--- config.mk ---
export PLATFORM = ihp-sg13g2
export DESIGN_NAME = ttt_token_accumulator
export DESIGN_NICKNAME = d
export VERILOG_FILES = /design/src/rtl/ttt_token_accumulator.sv
export SDC_FILE = /design/constraint.sdc
export NUM_CORES = 1
export LEC_CHECK = 0
export BUFFER_PORTS_ARGS = -buffer_cell sg13g2_buf_2
export CORE_MARGIN = 24
export CORE_UTILIZATION = 35
export DETAILED_ROUTE_END_ITERATION = 10
export MAX_ROUTING_LAYER = Metal4
export REMOVE_ABC_BUFFERS = 1
export SLEW_MARGIN = 10
export SYNTH_ARGS = -nofsm -noshare
export SYNTH_HDL_FRONTEND = slang
export SYNTH_SLANG_ARGS = --single-unit
--- constraint.sdc ---
create_clock -name clk -period 9.2 [get_ports clk]
set_clock_uncertainty 0.2 [all_clocks]
set_input_delay 1.84 -clock clk [delete_from_list [all_inputs] [get_ports clk]]
set_output_delay 1.84 -clock clk [all_outputs]
set_load 0.01 [all_outputs]
--- src/rtl/ttt_token_accumulator.sv ---
// ---------------------------------------------------------------------------
// ttt_token_accumulator: per-processor saturating good/bad token counters that
// push a processor id into a fire queue when its thresholds are met. Rev 1.0
// ---------------------------------------------------------------------------
`default_nettype none

module ttt_token_accumulator #(
  parameter int NUM_PROCESSORS = 10,
  parameter int NEW_TOKEN_BITS = 4,
  parameter int TOKEN_BITS     = 8,
  parameter int FIFO_DEPTH     = 4,
  localparam int IDW = (NUM_PROCESSORS > 1) ? $clog2(NUM_PROCESSORS) : 1
) (
  input  logic                      clk,
  input  logic                      reset,
  input  logic                      valid,
  output logic                      ready,
  input  logic [IDW-1:0]            target_id,
  input  logic [NEW_TOKEN_BITS-1:0] new_good_tokens,
  input  logic [NEW_TOKEN_BITS-1:0] new_bad_tokens,
  input  logic [2:0]                instruction,
  input  logic [IDW-1:0]            prog_id,
  input  logic [TOKEN_BITS-1:0]     prog_value,
  output logic                      fire_valid,
  input  logic                      fire_ready,
  output logic [IDW-1:0]            fire_id
);

  localparam int PTRW = (FIFO_DEPTH > 1) ? $clog2(FIFO_DEPTH) : 1;
  localparam int CNTW = PTRW + 1;

  localparam logic signed [TOKEN_BITS-1:0] c_TOK_MAX = {1'b0, {(TOKEN_BITS-1){1'b1}}};
  localparam logic signed [TOKEN_BITS-1:0] c_TOK_MIN = {1'b1, {(TOKEN_BITS-1){1'b0}}};
  localparam logic [IDW:0]                 c_NPROC    = (IDW+1)'(NUM_PROCESSORS);
  localparam logic [CNTW-1:0]              c_DEPTH    = CNTW'(FIFO_DEPTH);
  localparam logic [PTRW-1:0]              c_PTR_LAST = PTRW'(FIFO_DEPTH - 1);

  localparam logic [2:0] c_OP_NOP      = 3'b000;
  localparam logic [2:0] c_OP_THR_GOOD = 3'b001;
  localparam logic [2:0] c_OP_THR_BAD  = 3'b010;
  localparam logic [2:0] c_OP_CLR_ONE  = 3'b011;
  localparam logic [2:0] c_OP_FLUSH    = 3'b100;

  logic signed [TOKEN_BITS-1:0] good_q     [NUM_PROCESSORS];
  logic signed [TOKEN_BITS-1:0] good_d     [NUM_PROCESSORS];
  logic signed [TOKEN_BITS-1:0] bad_q      [NUM_PROCESSORS];
  logic signed [TOKEN_BITS-1:0] bad_d      [NUM_PROCESSORS];
  logic signed [TOKEN_BITS-1:0] thr_good_q [NUM_PROCESSORS];
  logic signed [TOKEN_BITS-1:0] thr_good_d [NUM_PROCESSORS];
  logic signed [TOKEN_BITS-1:0] thr_bad_q  [NUM_PROCESSORS];
  logic signed [TOKEN_BITS-1:0] thr_bad_d  [NUM_PROCESSORS];

  logic [IDW-1:0]  fifo_q [FIFO_DEPTH];
  logic [IDW-1:0]  fifo_d [FIFO_DEPTH];
  logic [PTRW-1:0] wr_ptr_q, wr_ptr_d;
  logic [PTRW-1:0] rd_ptr_q, rd_ptr_d;
  logic [CNTW-1:0] count_q, count_d;

  logic                         tgt_ok, prog_ok, accept, fire, push, pop;
  logic [IDW-1:0]               tgt_idx, prog_idx;
  logic signed [TOKEN_BITS-1:0] good_next, bad_next;

  // One guard bit catches overflow; clamp to the extreme of the sum's true sign.
  function automatic logic signed [TOKEN_BITS-1:0] sat_add(
    input logic [TOKEN_BITS-1:0]     a,
    input logic [NEW_TOKEN_BITS-1:0] b
  );
    logic [TOKEN_BITS:0] s;
    s = {a[TOKEN_BITS-1], a} + {{(TOKEN_BITS+1-NEW_TOKEN_BITS){b[NEW_TOKEN_BITS-1]}}, b};
    if (s[TOKEN_BITS] != s[TOKEN_BITS-1]) begin
      return s[TOKEN_BITS] ? c_TOK_MIN : c_TOK_MAX;
    end
    return s[TOKEN_BITS-1:0];
  endfunction

  assign ready      = reset && (instruction == c_OP_NOP) && (count_q < c_DEPTH);
  assign fire_valid = reset && (count_q != '0);
  assign fire_id    = fire_valid ? fifo_q[rd_ptr_q] : '0;

  assign tgt_ok   = {1'b0, target_id} < c_NPROC;
  assign prog_ok  = {1'b0, prog_id} < c_NPROC;
  assign tgt_idx  = tgt_ok ? target_id : '0;
  assign prog_idx = prog_ok ? prog_id : '0;
  assign accept   = valid && ready;

  assign good_next = sat_add(good_q[tgt_idx], new_good_tokens);
  assign bad_next  = sat_add(bad_q[tgt_idx], new_bad_tokens);
  assign fire      = (good_next >= thr_good_q[tgt_idx]) && (bad_next < thr_bad_q[tgt_idx]);
  assign push      = accept && tgt_ok && fire;
  assign pop       = fire_valid && fire_ready;

  always_comb begin
    good_d     = good_q;
    bad_d      = bad_q;
    thr_good_d = thr_good_q;
    thr_bad_d  = thr_bad_q;
    fifo_d     = fifo_q;
    wr_ptr_d   = wr_ptr_q;
    rd_ptr_d   = rd_ptr_q;
    count_d    = count_q;

    if (accept && tgt_ok) begin
      if (fire) begin
        good_d[tgt_idx] = '0;
        bad_d[tgt_idx]  = '0;
      end else begin
        good_d[tgt_idx] = good_next;
        bad_d[tgt_idx]  = bad_next;
      end
    end

    if (push) begin
      fifo_d[wr_ptr_q] = target_id;
      wr_ptr_d         = (wr_ptr_q == c_PTR_LAST) ? '0 : wr_ptr_q + PTRW'(1);
    end
    if (pop) begin
      rd_ptr_d = (rd_ptr_q == c_PTR_LAST) ? '0 : rd_ptr_q + PTRW'(1);
    end
    if (push && !pop) begin
      count_d = count_q + CNTW'(1);
    end else if (!push && pop) begin
      count_d = count_q - CNTW'(1);
    end

    // Updates only land on NOP cycles, so programming never collides with them.
    case (instruction)
      c_OP_THR_GOOD: if (prog_ok) thr_good_d[prog_idx] = prog_value;
      c_OP_THR_BAD:  if (prog_ok) thr_bad_d[prog_idx] = prog_value;
      c_OP_CLR_ONE: begin
        if (prog_ok) begin
          good_d[prog_idx] = '0;
          bad_d[prog_idx]  = '0;
        end
      end
      c_OP_FLUSH: begin
        for (int i = 0; i < NUM_PROCESSORS; i++) begin
          good_d[i] = '0;
          bad_d[i]  = '0;
        end
        wr_ptr_d = '0;
        rd_ptr_d = '0;
        count_d  = '0;
      end
      default: ;
    endcase
  end

  always_ff @(posedge clk) begin
    if (!reset) begin
      for (int i = 0; i < NUM_PROCESSORS; i++) begin
        good_q[i]     <= '0;
        bad_q[i]      <= '0;
        thr_good_q[i] <= c_TOK_MAX;
        thr_bad_q[i]  <= c_TOK_MIN;
      end
      wr_ptr_q <= '0;
      rd_ptr_q <= '0;
      count_q  <= '0;
    end else begin
      good_q     <= good_d;
      bad_q      <= bad_d;
      thr_good_q <= thr_good_d;
      thr_bad_q  <= thr_bad_d;
      wr_ptr_q   <= wr_ptr_d;
      rd_ptr_q   <= rd_ptr_d;
      count_q    <= count_d;
    end
    fifo_q <= fifo_d;
  end

endmodule

`default_nettype wire
Yosys cells after proc, flatten, opt, wreduce, memory -nomap -nowiden
Cells that the tools add are included.

storage, ports and cells
  register bits after elaboration = 343
  input bits = 31
  output and inout bits = 6
  logic and storage cells = 154

operators by class
  $add $sub $neg = 6
  order comparisons = 12
  eq/ne operators = 8
  multiplexer cells = 49
  bitwise operators = 11
  reduce and logical (&&, ||, !) cells = 21

operators with widths
  cell                  number
  $mux W80              6
  $and A80 B80 Y80      4
  $bwmux W80            4
  $pmux W80 S2          2
  $not A80 Y80          2
  $bmux W8 S4           4
  $mux W8               16
  $demux W8 S4          2
  $mux W4               6
  $add A8 B4 Y9         2
  $bwmux W16            1
  $logic_and A1 B1 Y1   13
  $ge A5 B5 Y1 const B  2
  $lt A5 B1 Y1 const B  2
  $not A4 Y5            2
  $bmux W4 S2           1
  $demux W4 S2          1
  $ge A8 B8 Y1          1
  $lt A4 B4 Y1 const B  2
  $lt A8 B8 Y1          1
  $eq A3 B2 Y1 const B  2
  $ge A3 B3 Y1 const B  2
  $mux W3               2
  $not A2 Y3            2
  other kinds (18)      25

Longest topological paths before layout
Gate-level depths: netlist of the first run.

  depth in word-level cells = 17
  mapped depth = 26
  mapped depth without buffers = 15

Least setup slack after synthesis of the first run
OpenSTA, ideal clock, no wires.

  path type = input to register
  start point = input target_id[3]
  end point = register fifo_q[10] in the netlist's numbering
  setup time = 0.118 ns
  arrival time = 4.385 ns
  data required time = 8.882 ns
  setup slack = 4.497 ns
  stages on the path = 23
  buffers on the path = 8
  cell sequence = buf_8 > buf_16 > o21ai_1 > buf_8 > buf_16 > a21o_2 > nand3_1 > a221oi_1 > buf_4 > nand3b_1 > nand4_1 > buf_8 > a21oi_2 > mux2_1 > nor2_1 > a221oi_1 > or4_1 > a21o_1 > a221oi_1 > buf_4 > nand3b_1 > buf_4 > mux2_1

between the ends
  word-level cells in the longest chain between the ends = 13
  elaborated cells between the ends (all ways) = 32
  those cells by class = 2 x add/sub; 3 x order compare; 2 x eq/ne; 21 x mux; 1 x bitwise; 3 x reduce/logical

ends and longest elaborated chain
  what                                            line        RTL
  start: declaration                              18          input logic [IDW-1:0] target_id,
  $lt A4 B4 Y1                                    80          assign tgt_ok = {1'b0, target_id} < c_NPROC;
  $mux W4                                         82          assign tgt_idx = tgt_ok ? target_id : '0;
  $not A4 Y5 (not written as such)                86, 87, 88
  $bmux W8 S4, on equally long branches           86, 87
  $mux W8, on equally long branches (2 in a row)  86, 87
  $add A8 B4 Y9                                   69          s = {a[TOKEN_BITS-1], a} + {{(TOKEN_BITS+1-NEW_TOKEN_BITS){b[NEW_TOKEN_BITS-1]}}, b};
  $mux W8 or $ne A1 B1 Y1 (tied branches)         71, 70
  $mux W8 or $mux W1 (tied branches)              70          if (s[TOKEN_BITS] != s[TOKEN_BITS-1]) begin
  $mux W8                                         73          return s[TOKEN_BITS-1:0];
  $ge A8 B8 Y1 or $lt A8 B8 Y1 (tied branches)    88          assign fire = (good_next >= thr_good_q[tgt_idx]) && (bad_next < thr_bad_q[tgt_idx]);
  $logic_and A1 B1 Y1                             88
  $logic_and A1 B1 Y1 (*)                         89          assign push = accept && tgt_ok && fire;
  end signal: assignment                          168         fifo_q <= fifo_d;
  end: declaration                                53          logic [IDW-1:0] fifo_q [FIFO_DEPTH];

Every way passes the cells marked *; elsewhere a longest branch is shown, timed or not. The select of a mux whose other input is x is not followed.
A chain may end at the register's enable or synchronous reset.

Final worst setup path of the first run
  start point = input target_id[2]
  end point = register bad_q[4] in the netlist's numbering

between the ends
  word-level cells in the longest chain between the ends = 17
  elaborated cells between the ends (all ways) = 44
  those cells by class = 2 x add/sub; 5 x order compare; 2 x eq/ne; 28 x mux; 4 x bitwise; 3 x reduce/logical

ends and longest elaborated chain
  what                                            line    RTL
  $lt A4 B4 Y1                                    80
  $mux W4                                         82
  $not A4 Y5 (not written as such)                -
  $bmux W8 S4, on equally long branches           86, 87
  $mux W8, on equally long branches (2 in a row)  86, 87
  $add A8 B4 Y9                                   69
  $mux W8 or $ne A1 B1 Y1 (tied branches)         71, 70
  $mux W8 or $mux W1 (tied branches)              70
  $mux W8                                         73
  $ge A8 B8 Y1 or $lt A8 B8 Y1 (tied branches)    88
  $logic_and A1 B1 Y1                             88
  $mux W80                                        103     if (fire) begin
  $mux W80 (*)                                    102     if (accept && tgt_ok) begin
  $and A80 B80 Y80 (no source line)               -
  $mux W80                                        130     if (prog_ok) begin
  $pmux W80 S2 (*)                                126     case (instruction)
  end signal: indexed assignment                  152     bad_q[i] <= '0;
  end signal: assignment                          161     bad_q <= bad_d;
  end: declaration                                46      logic signed [TOKEN_BITS-1:0] bad_q [NUM_PROCESSORS];

Marked as above.

==> results.json, run 1 <==
{
  "worstSetupEndpointType": "flip-flop",
  "nWellTaps": 0,
  "timing.final.crit_period_ns": 7.06,
  "final_cell_mix": "486 x nand2_1, 343 x dfrbpq_1, 343 x tiehi",
  "post-route-period-util_pct": 76.7,
  "area_growth_pct": 9.76,
  "clk_latency_ns": 0.29,
  "rows": 85,
  "cts-buffers-inserted": 52,
  "grt_pass1_wl_um": 129000,
  "fill_cells": 6637,
  "seq_area_frac_synth_pct": 45.3,
  "rsz0062_at_grt": "no",
  "min_path_type": "reg -> reg",
  "cts.path.max_buffers": 3,
  "dieHeight_um": 373,
  "cp-start-kind": "input port",
  "leakage_nw": 4150,
  "crit_required_ns": 9.15,
  "max_freq_ghz": 0.142,
  "drv_fanout": 0,
  "synthesis.area_um2": 37100,
  "initial_core_util_pct": 35.5,
  "maxSlewHeadroom_pct": 70.4,
  "post-route-cell-area_um2": 40700,
  "irDropWorstVdd_mv": 2.96,
  "place_inst": 2729,
  "setup_violations": 0,
  "grt_start_max_net_pins": 9,
  "drtAntennaViolNets": 0,
  "cts_root_buffer": "buf_16",
  "cp_data_arrival_time_ns": 7.01,
  "cts_htree_levels": 3,
  "worstSetupPathType": "in -> reg",
  "worst_pin_slew_ns": 0.742,
  "place_congestion": 0.584,
  "num-nets-final": 2814,
  "cts-hold-fix-buffers": 0,
  "antenna_found_initial": 0,
  "clk_pin_slew_ns": 0.02,
  "die_area_um2": 139000,
  "ys_warn_count": 1,
  "postPlaceCellArea_um2": 38100,
  "dpl.hpwl_um": 65400,
  "drt_iter0_markers": 1013,
  "power_density_nw_per_um2": 86.8,
  "drc": 0,
  "io_buffer_count": 36,
  "num_antenna_cells": 0,
  "firstDrtPassIters": 5,
  "synth.avg_cell_area_um2": 15.3,
  "worst_hold_slack_ns": 0.0901,
  "fin_cells": 2787,
  "clock_sinks": 343,
  "grt_pass1_vias": 17900,
  "cts_tree": "built",
  "core_area_um2": 105000,
  "wl_per_cell_um": 30.6,
  "via_per_inst": 6.33,
  "ctsResizeCount": 0,
  "num_vias": 17700,
  "synth_cell_types": 41,
  "track_usage_pct": 10.9,
  "grt-ovfl-total": 0,
  "maxCapViolCount": 0,
  "drv_slew": 0,
  "synthCells": 2418,
  "drive_gt1_share_pct": 4.20,
  "fp.dieW_um": 373,
  "ios": 37,
  "synth_seq_cells": 343,
  "drt_wl_total_um": 85300,
  "hold_viol": 0,
  "layout_commonest_cell": "nand2_1",
  "critPathMaxFanout": 8,
  "status": "completed",
  "fin_setup_tns_ns": 0,
  "post-cts-setup-buffers": 0
}
registers in the layout (all words and copies together), names as in the netlist:
| name | flops |
|---|---|
| bad_q | 80 |
| good_q | 80 |
| thr_bad_q | 80 |
| thr_good_q | 80 |
| fifo_q | 16 |
| count_q | 3 |
| rd_ptr_q | 2 |
| wr_ptr_q | 2 |
metal layers:
| layer | vias to the layer above | track usage (%) | wire [um] |
|---|---|---|---|
| Metal5 | - | - | 0 |
| Metal4 | 0 | 0.0182 | 3180 |
| Metal3 | 475 | 13.7 | 40900 |
| Metal2 | 8260 | 18.4 | 41200 |
| Metal1 | 8918 | - | - |
cell type report:
cell class	instances	area (um^2)	area share [%]
tie cells	343	2490	6.12
flip-flops and latches	343	16800	41.3
inverters	50	276	0.678
repair buffers	272	2040	5.01
clock inverters	1	5.44	0.0134
multi-input cells	1721	16500	40.5
clock buffers	57	2590	6.35
report_power, final:
part / switching, mW / total [mW] / internal (mW)
Combinational: 0.133 / 0.177 / 0.0435
Clock: 0.475 / 1.38 / 0.901
Sequential: 0.00129 / 1.98 / 1.98
Total: 0.609 / 3.53 / 2.92
synthesized netlist by cell type (all sizes together):
| cell type | n | share of area [%] |
|---|---|---|
| mux4 | 7 | 0.72 |
| nand2b | 40 | 0.98 |
| a21o | 18 | 0.62 |
| nand3 | 313 | 7.7 |
| tiehi | 1 | 0.020 |
| or3 | 5 | 0.17 |
| and3 | 10 | 0.34 |
| a221oi | 48 | 1.9 |
| nand3b | 8 | 0.27 |
| xnor2 | 8 | 0.31 |
| inv | 50 | 0.74 |
| buf | 303 | 9.4 |
| nor2b | 20 | 0.50 |
| or2 | 20 | 0.49 |
| nand2 | 489 | 9.6 |
| o21ai | 140 | 3.4 |
| xor2 | 3 | 0.12 |
| nor3 | 21 | 0.55 |
| nand4 | 15 | 0.44 |
| dfrbpq | 343 | 45 |
| nor2 | 70 | 1.4 |
| nor4 | 9 | 0.44 |
| a21oi | 285 | 7.0 |
| a22oi | 42 | 1.2 |
| and2 | 39 | 0.96 |
| or4 | 5 | 0.20 |
| and4 | 3 | 0.12 |
| mux2 | 103 | 5.0 |
worst paths after layout:
kind	startpoint	to	slack, ns	cells past startpoint
min reg2reg	bad_q[10]	bad_q[10]	0.09	2
max reg2reg	good_q[24]	bad_q[4]	4.28	22
min	bad_q[10]	bad_q[10]	0.09	2
max	target_id[2]	bad_q[4]	2.14	26
worst max-delay path, cell delays in order:
cell and delay [ns]:
buf_2 0.11, buf_1 0.21, buf_1 0.20, a21oi_2 0.19, buf_1 0.17, nand3_1 0.08
nand3_1 0.10, a221oi_1 0.57, nor3_1 0.18, nor3_1 0.35, nand3_1 0.17, and2_1 0.12
a221oi_1 0.55, buf_1 0.30, a221oi_1 0.12, or4_1 0.26, a21oi_1 0.08, o21ai_1 0.17
buf_1 0.18, buf_1 0.21, buf_1 0.20, buf_1 0.18, buf_1 0.15, buf_1 0.17
nand3_1 0.07, a21oi_1 0.08
metrics by stage:
| step | power (mW) | setup WS, ns | utilization (%) |
|---|---|---|---|
| finish | 3.53 | 2.14 | 38.9 |
| global route | 3.61 | 1.73 | 38.9 |
| CTS | 3.53 | 2.29 | 38.9 |
| detailed placement | 2.16 | 1.95 | 36.4 |
| global placement | 2.16 | 2.10 | 36.4 |
| floorplan | 2.07 | 0.617 | - |
kinds of logic (layout without fill, tap and decap cells):
logic type | count (synthesis) | after routing | synth area share, %
mux | 110 | 110 | 5.76
flops | 343 | 343 | 45.3
buf+inv | 353 | 380 | 10.2
other cells | 1 | 343 | 0.0196
xor+xnor | 11 | 11 | 0.431
simple gates | 1067 | 1067 | 24.1
compound gates | 533 | 533 | 14.2
Note: power is estimated with default switching activity, not from simulation.
==> run 2, diff against run 1 <==
--- a/config.mk
+++ b/config.mk
@@ -5,6 +5,7 @@
 export SDC_FILE = /design/constraint.sdc
 export NUM_CORES = 1
 export LEC_CHECK = 0
+export ABC_AREA = 1
 export BUFFER_PORTS_ARGS = -buffer_cell sg13g2_buf_2
 export CORE_MARGIN = 24
 export CORE_UTILIZATION = 35
==> constraint.sdc (replaced) <==
create_clock -name clk -period 6.9 [get_ports clk]
set_clock_uncertainty 0.2 [all_clocks]
set_input_delay 1.38 -clock clk [delete_from_list [all_inputs] [get_ports clk]]
set_output_delay 1.38 -clock clk [all_outputs]
set_load 0.01 [all_outputs]
==> run 2 against run 1 <==
- hold slack worse by 0.0033 ns
- via count down 7.9%
- global-route usage down 0.099 points
- cell count down 8.6%
- utilization up 1.8 points
- sequential power up 33%
- area after synthesis down 11%
- combinational power up 26%
- sequential share of layout area up 3.1 points
==> results.json, run 2 <==
{
  "dieHeight_um": 355,
  "worstHoldStart": "thr_bad_q[21]",
  "grt-ovfl-total": 0,
  "power_density_nw_per_um2": 124,
  "max_freq_ghz": 0.174,
  "status": "completed",
  "clock_sinks": 343,
  "setup_ws_ns": 1.15,
  "wl_per_cell_um": 30.4,
  "cts_tree": "built",
  "clk_latency_ns": 0.29,
  "grt_pass1_vias": 16200,
  "drtAntennaViolNets": 0,
  "initial_core_util_pct": 35.6,
  "wl_metal2_um": 36900,
  "post-route-period-util_pct": 83.3,
  "ctsResizeCount": 0,
  "synth.avg_cell_area_um2": 15.6,
  "antenna_found_initial": 0,
  "power.total_mw": 4.69,
  "netlist_top_cells_count": "343 x dfrbpq_1, 258 x a22oi_1, 249 x nor2_1, 193 x o21ai_1, 157 x buf_1",
  "core_area_um2": 92900,
  "grt_start_max_net_pins": 9,
  "fin_setup_tns_ns": 0,
  "worstSetupEndpointType": "flip-flop",
  "hold_viol": 0,
  "min_path_type": "reg -> reg",
  "rsz0062_at_grt": "no",
  "track_usage_pct": 10.8,
  "synth_top_area_share_pct": 50.8,
  "r2r_start": "bad_q[48]",
  "cts_htree_levels": 3,
  "dpl.hpwl_um": 60400,
  "synth_cell_types": 34,
  "cpMaxStageDelayCell": "nor2_1",
  "dr_wl_metal3_um": 37400,
  "drc": 0,
  "area_growth_pct": 14.4,
  "final_cell_mix": "343 x dfrbpq_1, 343 x tiehi, 258 x a22oi_1",
  "drive_gt1_share_pct": 6.44,
  "cts-hold-fix-buffers": 0,
  "yosys.area.top_type": "dfrbpq_1",
  "critPathLaunch": "target_id[2]",
  "irDropWorstVdd_mv": 1.99,
  "firstDrtPassIters": 4,
  "drv_slew": 0,
  "nWellTaps": 0,
  "leakage_nw": 3610,
  "worstSetupPathType": "in -> reg",
  "drt_wl_total_um": 77500,
  "drt_iter0_markers": 986,
  "grt_pass1_wl_um": 117000,
  "post-place-ws_ns": 1.03,
  "slowest_delay_ns": 0.40,
  "yosysMostFrequentCell": "dfrbpq_1",
  "wl_metal4_um": 3220,
  "cp_data_arrival_time_ns": 5.69,
  "synthCells": 2118,
  "maxSlewHeadroom_pct": 78.2,
  "synth_seq_cells": 343,
  "worst_pin_slew_ns": 0.547,
  "num_vias": 16300,
  "synth_area_leaders": "dfrbpq_1 51%, a22oi_1 8.5%, nor2_1 5.5%",
  "seq_area_frac_synth_pct": 50.8,
  "timing.final.crit_period_ns": 5.75,
  "num-nets-final": 2574,
  "worst_hold_slack_ns": 0.0867,
  "topRoutingLayerUsed": "Metal4",
  "cts-buffers-inserted": 52,
  "maxCapViolCount": 0,
  "place_congestion": 0.631,
  "crit_required_ns": 6.85,
  "drv_fanout": 0,
  "clk_pin_slew_ns": 0.02,
  "critPathMaxFanout": 8,
  "synthesis.area_um2": 33100,
  "ys.flop_type": "dfrbpq_1",
  "cts_root_buffer": "buf_16",
  "setup_violations": 0,
  "rows": 80,
  "cp-start-kind": "input port",
  "post-cts-setup-buffers": 0,
  "ios": 37,
  "io_buffer_count": 36,
  "ys_warn_count": 1,
  "die_area_um2": 126000,
  "num_antenna_cells": 0,
  "fp.dieW_um": 355,
  "post-route-util_pct": 40.7,
  "via_per_inst": 6.39,
  "cts.path.max_buffers": 3
}
==> run 2: critical path: cells and delay by family <==
family / cells / cell delay [ns]
AND/OR/NAND/NOR: 15 / 2.34
buffers and inverters: 9 / 1.39
AO/OA/AOI/OAI: 4 / 0.39
XOR/XNOR: 1 / 0.17
==> run 2: path summary, 6_finish.rpt <==
path	endpoint	slack [ns]	depth (start not counted)
setup / recovery	bad_q[22]	1.15	29
hold / removal	thr_bad_q[21]	0.09	2
setup reg to reg	bad_q[22]	2.89	26
hold reg to reg	thr_bad_q[21]	0.09	2
==> run 2: logic make-up after synthesis <==
logic type             synth area share [%]
flip-flops                             50.8
buffers and inverters                  9.71
AND/OR/NAND/NOR                        15.6
other                                0.0219
XOR/XNOR                              0.746
AO/OA/AOI/OAI                          23.1
==> run 2: cell type report <==
type                            instances  area [um^2]
Inverter                              171         1020
Fill cell                            5802        55000
Clock buffer                           57         2590
Multi-Input combinational cell       1380        13100
Clock inverter                          1         5.44
Timing Repair Buffer                  252         1890
Sequential cell                       343        16800
Tie cell                              343         2490
==> run 2: layer usage <==
metal / track usage [%] / up-vias
Metal1: - / 8092
Metal2: 18.1 / 7602
Metal3: 13.7 / 572
Metal4: 0.0565 / 0
Metal5: - / -
==> run 2: power by group <==
part / switching [mW] / internal (mW)
Combinational: 0.173 / 0.0500
Sequential: 0.00382 / 2.64
Clock: 0.619 / 1.20
Total: 0.796 / 3.89
==> run 2: through the flow <==
| step | instances | cell area, um^2 |
|---|---|---|
| after global placement | 2489 | 35300 |
| final | 2547 | 37900 |
| after floorplan | 2237 | 33400 |
| after global routing | 2547 | 37900 |
| after detailed placement | 2489 | 35300 |
| after CTS | 2547 | 37900 |
==> run 3, diff against run 2 <==
==> constraint.sdc (replaced) <==
create_clock -name clk -period 5.5 [get_ports clk]
set_clock_uncertainty 0.2 [all_clocks]
set_input_delay 1.1 -clock clk [delete_from_list [all_inputs] [get_ports clk]]
set_output_delay 1.1 -clock clk [all_outputs]
set_load 0.01 [all_outputs]
==> run 3 against run 2 <==
- critical path depth did not move
- power rose by 25%
- sequential power is 26% higher
- register-to-register slack got worse by 1.1 ns
- first-iteration DRC count grew 10%
- via count increased by 0.50%
- die area is the same
- global-route usage about the same
- utilization hardly changed
- cell count grew 0.24%
- clock power rose by 25%
- combinational power increased by 25%
- critical endpoint is now bad_q[52]
==> results.json, run 3 (synthesis gave the netlist of run 2 again) <==
{
  "critPathMaxFanout": 8,
  "drt_wl_total_um": 77400,
  "maxCapViolCount": 0,
  "dpl.hpwl_um": 61000,
  "post-place-ws_ns": 0.365,
  "fin_cells": 2553,
  "rsz0062_at_grt": "no",
  "drv_fanout": 0,
  "cts-hold-fix-buffers": 0,
  "drv_slew": 0,
  "r2r_start": "bad_q[48]",
  "dieHeight_um": 355,
  "post-route-cell-area_um2": 37900,
  "clock_sinks": 343,
  "nWellTaps": 0,
  "drt_iter0_markers": 1087,
  "cts.path.max_buffers": 3,
  "cp_common_cell": "nand3_1",
  "post-route-period-util_pct": 90.9,
  "drtAntennaViolNets": 0,
  "crit_required_ns": 5.45,
  "leakage_nw": 3600,
  "power_density_nw_per_um2": 155,
  "num-nets-final": 2579,
  "io_buffer_count": 36,
  "setup_violations": 0,
  "timing.final.crit_period_ns": 5.00,
  "ctsResizeCount": 0,
  "cp-start-kind": "input port",
  "cts-buffers-inserted": 52,
  "cts_root_buffer": "buf_16",
  "antenna_found_initial": 0,
  "worstSetupPathType": "in -> reg",
  "area_growth_pct": 14.6,
  "slowest_delay_ns": 0.37,
  "cts_tree": "built",
  "critPathLaunch": "target_id[3]",
  "cp_data_arrival_time_ns": 4.95,
  "wl_per_cell_um": 30.3,
  "fin_setup_tns_ns": 0,
  "grt-ovfl-total": 0,
  "initial_core_util_pct": 35.6,
  "grt_pass1_vias": 16500,
  "fill_cells": 5782,
  "num_vias": 16300,
  "track_usage_pct": 10.9,
  "place_inst": 2494,
  "drc": 0,
  "setup_ws_ns": 0.499,
  "core_area_um2": 92900,
  "postPlaceCellArea_um2": 35300,
  "final_cell_mix": "343 x dfrbpq_1, 343 x tiehi, 258 x a22oi_1",
  "irDropWorstVdd_mv": 3.58,
  "rows": 80,
  "grt_pass1_wl_um": 118000,
  "fp.dieW_um": 355,
  "drive_gt1_share_pct": 6.47,
  "ios": 37,
  "min_path_type": "reg -> reg",
  "die_area_um2": 126000,
  "hold_viol": 0,
  "clk_latency_ns": 0.28,
  "max_freq_ghz": 0.200,
  "worstHoldStart": "thr_good_q[71]",
  "post-cts-setup-buffers": 0,
  "worst_pin_slew_ns": 0.571,
  "cts_htree_levels": 3,
  "status": "completed",
  "grt_start_max_net_pins": 9,
  "via_per_inst": 6.40,
  "cpMaxStageDelayCell": "nor2_1",
  "worstSetupEndpointType": "flip-flop",
  "maxSlewHeadroom_pct": 77.2,
  "place_congestion": 0.639,
  "clk_pin_slew_ns": 0.02,
  "firstDrtPassIters": 5
}
run 3: cell types whose count changed in the layout (fill, tap and decap cells not counted), sizes merged:
cell       before  now
antennanp       0    1
buf           309  314
run 3: layout make-up:
class                   count  area, um^2  area share, %
repair buffers            257        1930           5.10
tie cells                 343        2490           6.57
clock inverters             1        5.44         0.0144
multi-input cells        1380       13100           34.4
clock buffers              57        2590           6.82
inverters                 171        1020           2.70
diodes                      1        5.44         0.0144
flip-flops and latches    343       16800           44.3
run 3: stage by stage:
| stage | total power [mW] | hold slack [ns] | util (%) |
|---|---|---|---|
| floorplan | 3.48 | 0.0649 | - |
| global placement | 3.61 | 0.0752 | 38.0 |
| detailed placement | 3.61 | 0.0790 | 38.0 |
| CTS | 5.88 | 0.0867 | 40.8 |
| global route | 6.01 | 0.104 | 40.8 |
| finish | 5.87 | 0.0867 | 40.8 |
run 3: worst paths after layout:
check / depth (start not counted) / endpoint / slack [ns]
min reg2reg: 2 / thr_good_q[71] / 0.09
max: 29 / bad_q[52] / 0.50
max reg2reg: 25 / bad_q[52] / 1.76
min: 2 / thr_good_q[71] / 0.09
run 3: metal layers:
metal,GRT usage [%],wire length (um)
Metal2,18.0,37000
Metal4,0.0233,3140
Metal3,13.8,37200
Metal5,-,0
run 3: critical path: cells and delay by family:
family | cells | cell delay (ns)
AOI/OAI and AO/OA | 4 | 0.47
buffers and inverters | 5 | 0.91
and+or+nand+nor | 20 | 2.47
run 3: power by group:
part	internal, mW	switching [mW]	total, mW
clock	1.51	0.770	2.28
sequential	3.31	0.00484	3.32
combinational	0.0633	0.216	0.279
total	4.88	0.990	5.87
